<file path="src/rtl/frog_hop_ctrl.sv">
// frog_hop_ctrl: keyboard-driven, tile-aligned frog movement controller.
// Converts keycode edges into hops of STEP pixels per frame for HOP_FRAMES
// frames, with bounds rejection, post-hop cooldown, death and respawn.
// Optional feature macro: HOP_QUEUE_EN (one-entry buffer for a direction
// pressed during HOP/COOL, consumed in the first IDLE frame).
module frog_hop_ctrl #(
  parameter int unsigned X_START      = 320,
  parameter int unsigned Y_START      = 448,
  parameter int unsigned X_MIN        = 0,
  parameter int unsigned X_MAX        = 608,
  parameter int unsigned Y_MIN        = 0,
  parameter int unsigned Y_MAX        = 448,
  parameter int unsigned STEP         = 4,
  parameter int unsigned HOP_FRAMES   = 8,
  parameter int unsigned COOL_FRAMES  = 2,
  parameter int unsigned DEATH_FRAMES = 60
) (
  input  logic        frame_clk,
  input  logic        Reset_n,
  input  logic [15:0] keycode,
  input  logic        hit,
  output logic [9:0]  FrogX,
  output logic [9:0]  FrogY,
  output logic [1:0]  Dir,
  output logic        Hopping,
  output logic        Dead,
  output logic [7:0]  Hops,
  output logic [8:0]  LEDG
);

  typedef enum logic [1:0] {
    S_IDLE = 2'd0,
    S_HOP  = 2'd1,
    S_COOL = 2'd2,
    S_DEAD = 2'd3
  } state_t;

  typedef enum logic [1:0] {
    DIR_UP    = 2'b00,
    DIR_LEFT  = 2'b01,
    DIR_RIGHT = 2'b10,
    DIR_DOWN  = 2'b11
  } dir_t;

  localparam int unsigned TILE      = STEP * HOP_FRAMES;
  localparam logic [15:0] HOP_LAST  = 16'(HOP_FRAMES - 1);
  localparam logic [15:0] COOL_LAST = 16'(COOL_FRAMES - 1);
  localparam logic [15:0] DEAD_LAST = 16'(DEATH_FRAMES - 1);
  localparam logic [9:0]  STEP_W    = 10'(STEP);

  state_t      state_q, state_d;
  logic [15:0] cnt_q, cnt_d;
  logic [9:0]  x_q, x_d;
  logic [9:0]  y_q, y_d;
  dir_t        dir_q, dir_d;
  logic [7:0]  hops_q, hops_d;
  logic [15:0] key_prev_q;

`ifdef HOP_QUEUE_EN
  logic        qv_q, qv_d;
  dir_t        qdir_q, qdir_d;
`endif

  logic        key_is_move;
  dir_t        key_dir;
  logic        new_press;
  logic        take;
  dir_t        take_dir;

  // Bounds are evaluated in 11 bits so the tile offset cannot wrap or underflow.
  function automatic logic dir_legal(input dir_t d, input logic [9:0] x,
                                     input logic [9:0] y);
    logic ok;
    case (d)
      DIR_UP:    ok = ({1'b0, y} >= 11'(Y_MIN + TILE));
      DIR_DOWN:  ok = (({1'b0, y} + 11'(TILE)) <= 11'(Y_MAX));
      DIR_LEFT:  ok = ({1'b0, x} >= 11'(X_MIN + TILE));
      DIR_RIGHT: ok = (({1'b0, x} + 11'(TILE)) <= 11'(X_MAX));
      default:   ok = 1'b0;
    endcase
    return ok;
  endfunction

  // Decode movement keycodes and detect a fresh press against last frame's key.
  always_comb begin
    key_is_move = 1'b1;
    key_dir     = DIR_UP;
    case (keycode)
      16'h001A: key_dir = DIR_UP;
      16'h0004: key_dir = DIR_LEFT;
      16'h0007: key_dir = DIR_RIGHT;
      16'h0016: key_dir = DIR_DOWN;
      default:  key_is_move = 1'b0;
    endcase
    new_press = key_is_move && (keycode != key_prev_q);
  end

  // Select the direction request honoured in IDLE: live press first, then queue.
  always_comb begin
    take     = new_press;
    take_dir = key_dir;
`ifdef HOP_QUEUE_EN
    if (!new_press && qv_q) begin
      take     = 1'b1;
      take_dir = qdir_q;
    end
`endif
  end

  // Next-state, position, direction and hop-count logic.
  always_comb begin
    state_d = state_q;
    cnt_d   = cnt_q;
    x_d     = x_q;
    y_d     = y_q;
    dir_d   = dir_q;
    hops_d  = hops_q;
`ifdef HOP_QUEUE_EN
    qv_d    = qv_q;
    qdir_d  = qdir_q;
`endif

    case (state_q)
      S_IDLE: begin
`ifdef HOP_QUEUE_EN
        qv_d = 1'b0;
`endif
        if (hit) begin
          state_d = S_DEAD;
          cnt_d   = '0;
        end else if (take) begin
          dir_d = take_dir;
          if (dir_legal(take_dir, x_q, y_q)) begin
            state_d = S_HOP;
            cnt_d   = '0;
          end
        end
      end

      S_HOP: begin
        if (hit) begin
          state_d = S_DEAD;
          cnt_d   = '0;
`ifdef HOP_QUEUE_EN
          qv_d    = 1'b0;
`endif
        end else begin
          case (dir_q)
            DIR_UP:    y_d = y_q - STEP_W;
            DIR_DOWN:  y_d = y_q + STEP_W;
            DIR_LEFT:  x_d = x_q - STEP_W;
            DIR_RIGHT: x_d = x_q + STEP_W;
            default:   ;
          endcase
          if (cnt_q == HOP_LAST) begin
            cnt_d   = '0;
            state_d = (COOL_FRAMES == 0) ? S_IDLE : S_COOL;
            if (dir_q == DIR_UP && hops_q != '1) begin
              hops_d = hops_q + 8'd1;
            end
          end else begin
            cnt_d = cnt_q + 16'd1;
          end
`ifdef HOP_QUEUE_EN
          if (new_press) begin
            qv_d   = 1'b1;
            qdir_d = key_dir;
          end
`endif
        end
      end

      S_COOL: begin
        if (hit) begin
          state_d = S_DEAD;
          cnt_d   = '0;
`ifdef HOP_QUEUE_EN
          qv_d    = 1'b0;
`endif
        end else begin
          if (cnt_q == COOL_LAST) begin
            state_d = S_IDLE;
            cnt_d   = '0;
          end else begin
            cnt_d = cnt_q + 16'd1;
          end
`ifdef HOP_QUEUE_EN
          if (new_press) begin
            qv_d   = 1'b1;
            qdir_d = key_dir;
          end
`endif
        end
      end

      S_DEAD: begin
        if (cnt_q == DEAD_LAST) begin
          state_d = S_IDLE;
          cnt_d   = '0;
          x_d     = 10'(X_START);
          y_d     = 10'(Y_START);
          dir_d   = DIR_UP;
          hops_d  = '0;
        end else begin
          cnt_d = cnt_q + 16'd1;
        end
      end

      default: begin
        state_d = S_IDLE;
        cnt_d   = '0;
      end
    endcase
  end

  // State and datapath registers with synchronous active-low reset.
  always_ff @(posedge frame_clk) begin
    if (!Reset_n) begin
      state_q    <= S_IDLE;
      cnt_q      <= '0;
      x_q        <= 10'(X_START);
      y_q        <= 10'(Y_START);
      dir_q      <= DIR_UP;
      hops_q     <= '0;
      key_prev_q <= '0;
`ifdef HOP_QUEUE_EN
      qv_q       <= 1'b0;
      qdir_q     <= DIR_UP;
`endif
    end else begin
      state_q    <= state_d;
      cnt_q      <= cnt_d;
      x_q        <= x_d;
      y_q        <= y_d;
      dir_q      <= dir_d;
      hops_q     <= hops_d;
      key_prev_q <= keycode;
`ifdef HOP_QUEUE_EN
      qv_q       <= qv_d;
      qdir_q     <= qdir_d;
`endif
    end
  end

  assign FrogX   = x_q;
  assign FrogY   = y_q;
  assign Dir     = dir_q;
  assign Hops    = hops_q;
  assign Hopping = (state_q == S_HOP);
  assign Dead    = (state_q == S_DEAD);
  assign LEDG    = {5'b0, state_q == S_DEAD, state_q == S_COOL,
                    state_q == S_HOP, state_q == S_IDLE};

endmodule
</file>
<file path="config.mk">
export PLATFORM = ihp-sg13g2
export DESIGN_NAME = frog_hop_ctrl
export DESIGN_NICKNAME = d
export VERILOG_FILES = /design/src/rtl/frog_hop_ctrl.sv
export SDC_FILE = /design/constraint.sdc
export NUM_CORES = 1
export LEC_CHECK = 0
export BUFFER_PORTS_ARGS = -buffer_cell sg13g2_buf_2
export CAP_MARGIN = 10
export CORE_MARGIN = 20
export CORE_UTILIZATION = 50
export DETAILED_ROUTE_END_ITERATION = 7
export PLACE_DENSITY = 0.78
export SLEW_MARGIN = 20
export SYNTH_ARGS = -nofsm -noshare
export SYNTH_HDL_FRONTEND = slang
export SYNTH_SLANG_ARGS = --single-unit
</file>
<file path="constraint.sdc">
create_clock -name frame_clk -period 4.3 [get_ports frame_clk]
set_input_delay 0.86 -clock frame_clk [delete_from_list [all_inputs] [get_ports frame_clk]]
set_output_delay 0.86 -clock frame_clk [all_outputs]
set_load 0.02 [all_outputs]
</file>
==> results of run 1 <==
==> placed cells by master (no fill, tap or decap), types with 6 or more instances in the layout <==
cell type  Yosys  routed
nand2b_1       9       9
nand2_1       25      25
dfrbpq_1      60      60
and3_1         9       9
nand4_1       14      14
buf_2          8      50
or4_1          6       6
and4_1         7       7
o21ai_1       29      29
and2_1        26      26
buf_8          3      16
nor2_1        43      43
tielo          1       9
inv_1         25      29
buf_1         28      20
a22oi_1        7       7
xnor2_1       24      24
a21oi_1       41      41
a21o_1        11      11
nor3_1        13      13
tiehi          1      60
xor2_1         6       6
nand3_1       26      26
nor4_1        12      12
a221oi_1       6       6
==> metal layers <==
| metal | vias up | wire [um] | track usage (%) | share of wire, % |
|---|---|---|---|---|
| Metal5 | - | 0 | 0 | 0 |
| Metal1 | 1843 | - | - | - |
| Metal4 | 0 | 584 | 0.2680 | 4.2 |
| Metal2 | 1552 | 7202 | 19.10 | 52 |
| Metal3 | 118 | 6037 | 11.93 | 44 |
==> power by group through the flow <==
stage / clock network (mW) / logic (mW) / registers, mW
global route: 0.480 / 0.117 / 0.774
global placement: 0 / 0.100 / 0.779
detailed placement: 0 / 0.103 / 0.780
floorplan: 0 / 0.0765 / 0.779
finish: 0.444 / 0.104 / 0.773
CTS: 0.456 / 0.104 / 0.773
==> flip-flops by register name, summed over array words and instances, names as in the netlist <==
name,count
state_q,2
cnt_q,16
Hops,8
FrogX,8
key_prev_q,16
FrogY,8
Dir,2
==> worst max-delay path, stage by stage <==
cell and delay, ns:
buf_2 0.07, or4_1 0.25, nor4_1 0.27, a21o_1 0.19, o21ai_1 0.06, a21oi_1 0.17, o21ai_1 0.18, buf_1 0.18
a21oi_1 0.10
==> metrics by stage <==
stage               util, %  cell area [um^2]  worst slack [ns]  instances  hold slack, ns
floorplan                 -              7555             2.282        542          0.2971
global placement      57.19              7689             1.939        567          0.3017
detailed placement    57.19              7689             1.868        567          0.3098
CTS                   60.27              8103             2.135        588          0.3197
global route          60.27              8103             2.053        588          0.3486
finish                60.27              8103             2.173        588          0.3187
==> cell families (layout without fill, tap and decap cells) <==
logic type | Yosys count | count (layout) | share of synthesized area (%)
and+or+nand+nor | 214 | 214 | 29.01
other | 2 | 69 | 0.2053
xor gates and xnor gates | 30 | 30 | 6.160
muxes | 5 | 5 | 1.283
buffers and inverters | 70 | 116 | 8.496
DFF | 60 | 60 | 41.58
AOI/OAI and AO/OA | 94 | 94 | 13.27
==> final cells by class <==
type | count | area [um^2] | share of cell area [%]
clock buffer | 17 | 391.9 | 4.837
multi-input combinational | 343 | 3514 | 43.37
timing repair buffer | 70 | 598.8 | 7.389
sequential | 60 | 2939 | 36.27
tie | 69 | 500.8 | 6.180
clock inverter | 4 | 21.77 | 0.2687
inverter | 25 | 136.1 | 1.679
==> worst max-delay path by stage <==
stage                 from   endpoint  slack (ns)
2_1_floorplan  keycode[10]  cnt_q[12]        2.28
3_3_place_gp   keycode[10]   cnt_q[9]        1.94
3_5_place_dp   keycode[10]   cnt_q[9]        1.87
4_1_cts         state_q[1]       Dead        2.13
5_1_grt        keycode[10]   cnt_q[9]        2.05
6_report       keycode[10]   cnt_q[9]        2.17
==> results.yml, run 1 <==
run_status:
  status: "finished, violations left"
  violations: "max-fanout violations"
logic_synthesis:
  netlist_top_cells_count: "dfrbpq_1, nor2_1, a21oi_1, o21ai_1, buf_1"
  synth_top_area_share_pct: 41.58
  synthTopCellsByArea: "dfrbpq_1, a21oi_1, xnor2_1, nor2_1, o21ai_1"
  syn-cell-area_mm2: 0.007069
  yosysTopAreaCell: "dfrbpq_1"
  yosysMostFrequentCell: "dfrbpq_1"
  syn_avg_cell_area_um2: 14.88
  yosys_warnings: 1
  seq_area_frac_synth_pct: 41.58
  synthFlopType: "dfrbpq_1"
  ys_seq_elements: 60
  ys_types: 37
  netlist_instances: 475
floorplan:
  start_util_pct: 52.58
  die_x_um: 158.9
  core_area_mm2: 0.01344
  fp.dieH_um: 158.9
  io_pins: 60
  dieArea_mm2: 0.02525
  nWellTaps: 0
  rows: 30
drt:
  drc: 0
  ant_nets: 0
  wl_per_cell_um: 23.51
  drtPass1Iterations: 5
  wl_mm: 13.82
  drt-initial-drc-count: 166
  vias_per_cell: 5.974
  via_count: 3513
timing:
  tightest_slew_ns: 0.4214
  drv_fanout: 1
  rsz0062_at_grt: "false"
  finalCritPeriodShare_pct: 49.46
  setup_viol: 0
  tns_ns: 0
  fin_crit_ns: 2.127
  drv_slew: 0
  timing.fmax_mhz: 470.2
  finalClockSkew_ns: 0.005688
  hold_viol: 0
  maxSlewHeadroom_pct: 83.19
cells_and_area:
  fin_nets: 605
  diodes: 0
  fillers: 738
  synthToLayoutAreaGrowth_pct: 14.63
  drive_gt1_share_pct: 12.76
setup_path:
  cp_data_required_time_ns: 4.50
  cp-end-kind: "flip-flop"
  rr_startpoint: "cnt_q[6]"
  worstPathArrival_ns: 2.32
  cp-start-kind: "primary input"
  worst-r2r-setup-slack_ns: 2.51
  crit_fanout: 8
  rr_endpoint: "FrogY[7]"
  critical_path_class: "primary input to flip-flop"
  rr_worst_depth: 8
global_route:
  overflow: 0
  grt_pass1_vias: 3497
  grt_max_degree: 17
  grt_use_total_pct: 7.603
  antenna_found_initial: 0
  grt_first_pass_wirelength_mm: 22.10
clock_tree:
  clockRootBuffer: "buf_4"
  htreeDepth: 4
  cts_hold_buf: 0
  post-cts-setup-buffer-count: 0
  cts_tree: "built"
  ctsResizeCount: 0
  worstSkewPairLatency_ns: 0.33
  cts_sinks: 60
  clkTransAtPathRegs_ns: 0.03
  cts.path.max_buffers: 2
  numCtsBuffers: 17
min_path:
  min_path_type: "flip-flop to flip-flop"
  hold_end: "Hops[7]"
  min_from: "Hops[7]"
  holdPathStages: 2
pwr:
  ir_drop_mv: 1.584
  p_seq_share_pct: 58.5
  p_sw_uw: 236.2
  leakage_nw: 366.9
  intPower_mw: 1.085
  switching_share_pct: 17.88
  pwr_density_cell_mw_per_mm2: 163.1
  power_frac_comb_pct: 7.9
  total_power_mw: 1.321
  p_clk_share_pct: 33.6
placed_design:
  hpwl_mm: 10.94
  port_buffers: 50
  gp_congestion: 0.5089
flow_run:
  drv_cap: 0
Power figures use the tool's default switching activity.
==> inputs of run 2 (changes only) <==
--- a/config.mk
+++ b/config.mk
@@ -10,7 +10,7 @@
 export CORE_MARGIN = 20
 export CORE_UTILIZATION = 50
 export DETAILED_ROUTE_END_ITERATION = 7
-export PLACE_DENSITY = 0.78
+export PLACE_DENSITY = 0.81
 export SLEW_MARGIN = 20
 export SYNTH_ARGS = -nofsm -noshare
 export SYNTH_HDL_FRONTEND = slang
==> constraint.sdc (replaced) <==
create_clock -name frame_clk -period 1.88 [get_ports frame_clk]
set_input_delay 0.376 -clock frame_clk [delete_from_list [all_inputs] [get_ports frame_clk]]
set_output_delay 0.376 -clock frame_clk [all_outputs]
set_load 0.02 [all_outputs]
==> results.yml, run 2 (synthesis gave the netlist of run 1 again) <==
floorplan:
  die_x_um: 158.9
  dieArea_mm2: 0.02525
  nWellTaps: 0
  fp.dieH_um: 158.9
  rows: 30
  start_util_pct: 52.58
  core_area_mm2: 0.01344
  io_pins: 60
min_path:
  holdPathStages: 2
  hold_end: "key_prev_q[8]"
  min_from: "keycode[8]"
  min_path_type: "primary input to flip-flop"
clock_tree:
  post-cts-setup-buffer-count: 0
  cts_hold_buf: 0
  htreeDepth: 4
  cts_tree: "built"
  worstSkewPairLatency_ns: 0.34
  ctsResizeCount: 0
  cts.path.max_buffers: 2
  clkTransAtPathRegs_ns: 0.03
  clockRootBuffer: "buf_4"
  cts_sinks: 60
  numCtsBuffers: 17
timing:
  fin_crit_ns: 1.716
  tns_ns: 0
  drv_slew: 0
  timing.fmax_mhz: 582.8
  maxSlewHeadroom_pct: 84.24
  finalClockSkew_ns: 0.009229
  hold_viol: 0
  timing.hold.ws_ns: 0.2067
  finalCritPeriodShare_pct: 91.26
  drv_fanout: 1
  rsz0062_at_grt: "false"
  setup_viol: 0
  tightest_slew_ns: 0.3952
run_status:
  status: "finished, violations left"
  violations: "max-fanout violations"
cells_and_area:
  design_area_mm2: 0.008148
  register_area_mm2: 0.002939
  fin_cells: 594
  synthToLayoutAreaGrowth_pct: 15.27
  drive_gt1_share_pct: 12.79
  diodes: 0
  final_cell_mix: "dfrbpq_1, tiehi, buf_2"
  largestRegisters: "cnt_q (16), key_prev_q (16)"
  fillers: 715
  fin_nets: 611
  multi_input_area_mm2: 0.003514
setup_path:
  rr_startpoint: "cnt_q[6]"
  cp_cell_sequence: "buf_2 -> nand2_1 -> inv_1 -> buf_1 -> buf_2"
  critical_path_class: "flip-flop to output pin"
  cp_data_required_time_ns: 1.50
  worst-r2r-setup-slack_ns: 0.24
  rr_worst_depth: 8
  rr_endpoint: "FrogY[9]"
  crit_path_max_incr_delay_ns: 0.24
  crit_fanout: 8
  crit_path_top_delay_cell: "dfrbpq_1"
  cp-start-kind: "flip-flop"
  cp-end-kind: "output pin"
  crit_top_cell: "buf_2"
  worstPathArrival_ns: 1.34
drt:
  drtPass1Iterations: 4
  ant_nets: 0
  wl_per_cell_um: 23.30
  drt-initial-drc-count: 278
  metal2Wirelength_mm: 7.519
  vias_per_cell: 6.008
  dr_wl_metal3_mm: 5.784
  via_count: 3569
  drc: 0
  wl_metal4_um: 536
  wl_mm: 13.84
placed_design:
  port_buffers: 50
  gp_congestion: 0.5021
  place_inst: 573
  hpwl_mm: 10.95
  dpl_cell_area_mm2: 0.007735
global_route:
  grt_use_total_pct: 7.638
  overflow: 0
  grt_pass1_vias: 3421
  antenna_found_initial: 0
  grt_first_pass_wirelength_mm: 22.18
  grt_max_degree: 17
pwr:
  ir_drop_mv: 4.749
  total_power_mw: 3.033
  leakage_nw: 371.2
  pwr_density_cell_mw_per_mm2: 372.3
flow_run:
  drv_cap: 0
-- run 2: power breakdown --
part | total [mW] | internal (mW) | switching (mW)
clock | 1.02 | 0.647 | 0.374
sequential | 1.77 | 1.75 | 0.0189
combinational | 0.244 | 0.0876 | 0.156
total | 3.03 | 2.48 | 0.549
-- run 2: worst max path at each step --
stage | from | endpoint | depth (start not counted)
3_5_place_dp | keycode[10] | cnt_q[14] | 9
5_1_grt | state_q[1] | LEDG[3] | 5
2_1_floorplan | keycode[10] | cnt_q[12] | 9
6_report | state_q[1] | LEDG[3] | 5
3_3_place_gp | keycode[10] | cnt_q[14] | 9
4_1_cts | state_q[1] | Dead | 5
-- run 2: layout make-up --
cell class,instances,share of cell area [%]
Inverter,25,1.670
Clock inverter,4,0.2672
Tie cell,69,6.146
Sequential cell,60,36.07
Multi-Input combinational cell,343,43.13
Clock buffer,17,4.810
Timing Repair Buffer,76,7.905
-- run 2: per-stage QoR --
stage | setup WS, ns | utilization [%]
floorplan | 0.3462 | -
CTS | 0.1339 | 60.61
finish | 0.1643 | 60.61
global route | 0.05740 | 60.61
detailed placement | 0.05858 | 57.53
global placement | 0.1049 | 57.53
-- run 2: critical path: cells and delay by family, from the launching register on --
kind / cells / cell delay [ns]
and+or+nand+nor: 1 / 0.19
buffers and inverters: 4 / 0.59
DFF: 1 / 0.24
-- run 2: layer usage --
metal   GRT usage, %  part of all wire, %  up-vias
Metal1             -                    -     1853
Metal2         20.45                   54     1596
Metal3         11.23                   42      120
Metal4             0                  3.9        0
Metal5             0                    0        -
==> inputs of run 3 (changes only) <==
--- a/config.mk
+++ b/config.mk
@@ -7,10 +7,9 @@
 export LEC_CHECK = 0
 export BUFFER_PORTS_ARGS = -buffer_cell sg13g2_buf_2
 export CAP_MARGIN = 10
-export CORE_MARGIN = 20
 export CORE_UTILIZATION = 50
 export DETAILED_ROUTE_END_ITERATION = 7
-export PLACE_DENSITY = 0.81
+export PLACE_DENSITY = 0.78
 export SLEW_MARGIN = 20
 export SYNTH_ARGS = -nofsm -noshare
 export SYNTH_HDL_FRONTEND = slang
==> constraint.sdc (replaced) <==
create_clock -name frame_clk -period 2.1 [get_ports frame_clk]
set_input_delay 0.42 -clock frame_clk [delete_from_list [all_inputs] [get_ports frame_clk]]
set_output_delay 0.42 -clock frame_clk [all_outputs]
set_load 0.02 [all_outputs]
==> results.yml, run 3 (synthesis gave the netlist of run 1 again) <==
run_status:
  violations: "max-fanout violations"
  status: "finished, violations left"
clock_tree:
  cts_sinks: 60
  numCtsBuffers: 17
  htreeDepth: 4
  clkTransAtPathRegs_ns: 0.03
  post-cts-setup-buffer-count: 0
  cts.path.max_buffers: 2
  worstSkewPairLatency_ns: 0.33
  cts_tree: "built"
  cts_hold_buf: 0
  clockRootBuffer: "buf_4"
  ctsResizeCount: 0
timing:
  finalClockSkew_ns: 0.006745
  setup_viol: 0
  hold_viol: 0
  finalCritPeriodShare_pct: 83.97
  timing.fmax_mhz: 567.1
  rsz0062_at_grt: "false"
  drv_slew: 0
  fin_crit_ns: 1.763
  tightest_slew_ns: 0.4372
  timing.hold.ws_ns: 0.2534
  maxSlewHeadroom_pct: 82.56
  tns_ns: 0
  drv_fanout: 1
global_route:
  grt_use_total_pct: 8.072
  overflow: 0
  grt_pass1_vias: 3455
  antenna_found_initial: 0
  grt_first_pass_wirelength_mm: 22.01
  grt_max_degree: 17
drt:
  ant_nets: 0
  wl_per_cell_um: 22.92
  drc: 0
  drtPass1Iterations: 4
  wl_mm: 13.55
  drt-initial-drc-count: 257
  via_count: 3552
  vias_per_cell: 6.010
setup_path:
  cp-end-kind: "flip-flop"
  cp_data_required_time_ns: 2.30
  crit_fanout: 8
  crit_path_max_incr_delay_ns: 0.37
  worst-path-buf-inv: 0
  rr_endpoint: "cnt_q[13]"
  rr_worst_depth: 7
  critical_path_depth: 7
  cp-start-kind: "flip-flop"
  crit_top_cell: "a221oi_1"
  cp-startpoint: "FrogX[3]"
  worstPathArrival_ns: 1.96
  crit_family: "compound AO/OA/AOI/OAI gates"
  rr_startpoint: "FrogX[3]"
  critical_path_class: "flip-flop to flip-flop"
  worst-r2r-setup-slack_ns: 0.34
  cp-endpoint: "cnt_q[13]"
  crit_path_top_delay_cell: "a221oi_1"
  cp_cell_sequence: "or4_1 -> a221oi_1 -> a22oi_1 -> nand2b_2 -> a221oi_1 -> nand4_1 -> a21oi_1"
floorplan:
  rows: 31
  nWellTaps: 0
  start_util_pct: 50.88
  dieArea_mm2: 0.02369
  die_x_um: 153.9
  io_pins: 60
  fp.dieH_um: 153.9
  core_area_mm2: 0.01389
pwr:
  leakage_nw: 396.6
  total_power_mw: 2.708
  pwr_density_cell_mw_per_mm2: 332.7
  ir_drop_mv: 4.004
cells_and_area:
  final_cell_mix: "dfrbpq_1, tiehi, buf_2"
  largestRegisters: "cnt_q (16), key_prev_q (16)"
  fin_cells: 591
  fin_nets: 608
  final_util_pct: 58.60
  diodes: 0
  drive_gt1_share_pct: 12.86
  synthToLayoutAreaGrowth_pct: 15.17
flow_run:
  drv_cap: 0
placed_design:
  hpwl_mm: 10.56
  place_inst: 570
  gp_congestion: 0.5015
  port_buffers: 50
min_path:
  min_path_type: "primary input to flip-flop"
[run 3: cell types whose count changed in the layout (fill, tap and decap cells not counted), sizes merged]
cell,delta
buf,-3
[run 3: worst register-to-register path: cells and delay by family (launching register included)]
family             cells  stage delay [ns]
and+or+nand+nor        3             0.62
DFF                    1             0.24
AOI/OAI and AO/OA      4             0.78
[run 3: area by class of cell]
cell class,instances,area [um^2]
fill,761,5752
multi-input combinational,343,3514
sequential,60,2939
timing repair buffer,73,636.9
tie,69,500.8
clock buffer,17,391.9
inverter,25,136.1
clock inverter,4,21.77
[run 3: metrics by stage]
stage | instance area (um^2) | setup WS (ns)
after floorplan | 7555 | 0.5222
after global placement | 7728 | 0.2227
after detailed placement | 7728 | 0.1650
after CTS | 8141 | 0.3536
after global routing | 8141 | 0.1655
final | 8141 | 0.3366
[run 3: worst min path at each step]
stage                                end  cells after the start        start
after floorplan                cnt_q[13]                      2    cnt_q[13]
after global placement           Hops[7]                      2      Hops[7]
after detailed placement         Hops[7]                      2      Hops[7]
after CTS                  key_prev_q[5]                      2   keycode[5]
after global routing       key_prev_q[9]                      2   keycode[9]
final                     key_prev_q[15]                      2  keycode[15]
[run 3: metal layers]
metal | track usage (%) | wire length, um | vias up
Metal5 | 0 | 0 | -
Metal4 | 0 | 515 | 0
Metal3 | 11.73 | 5866 | 116
Metal2 | 21.77 | 7165 | 1595
Metal1 | - | - | 1841
[run 3: where the power goes]
part	internal, mW	switching, mW	total (mW)
registers	1.57	0.0162	1.58
logic	0.0799	0.139	0.219
clock network	0.578	0.328	0.907
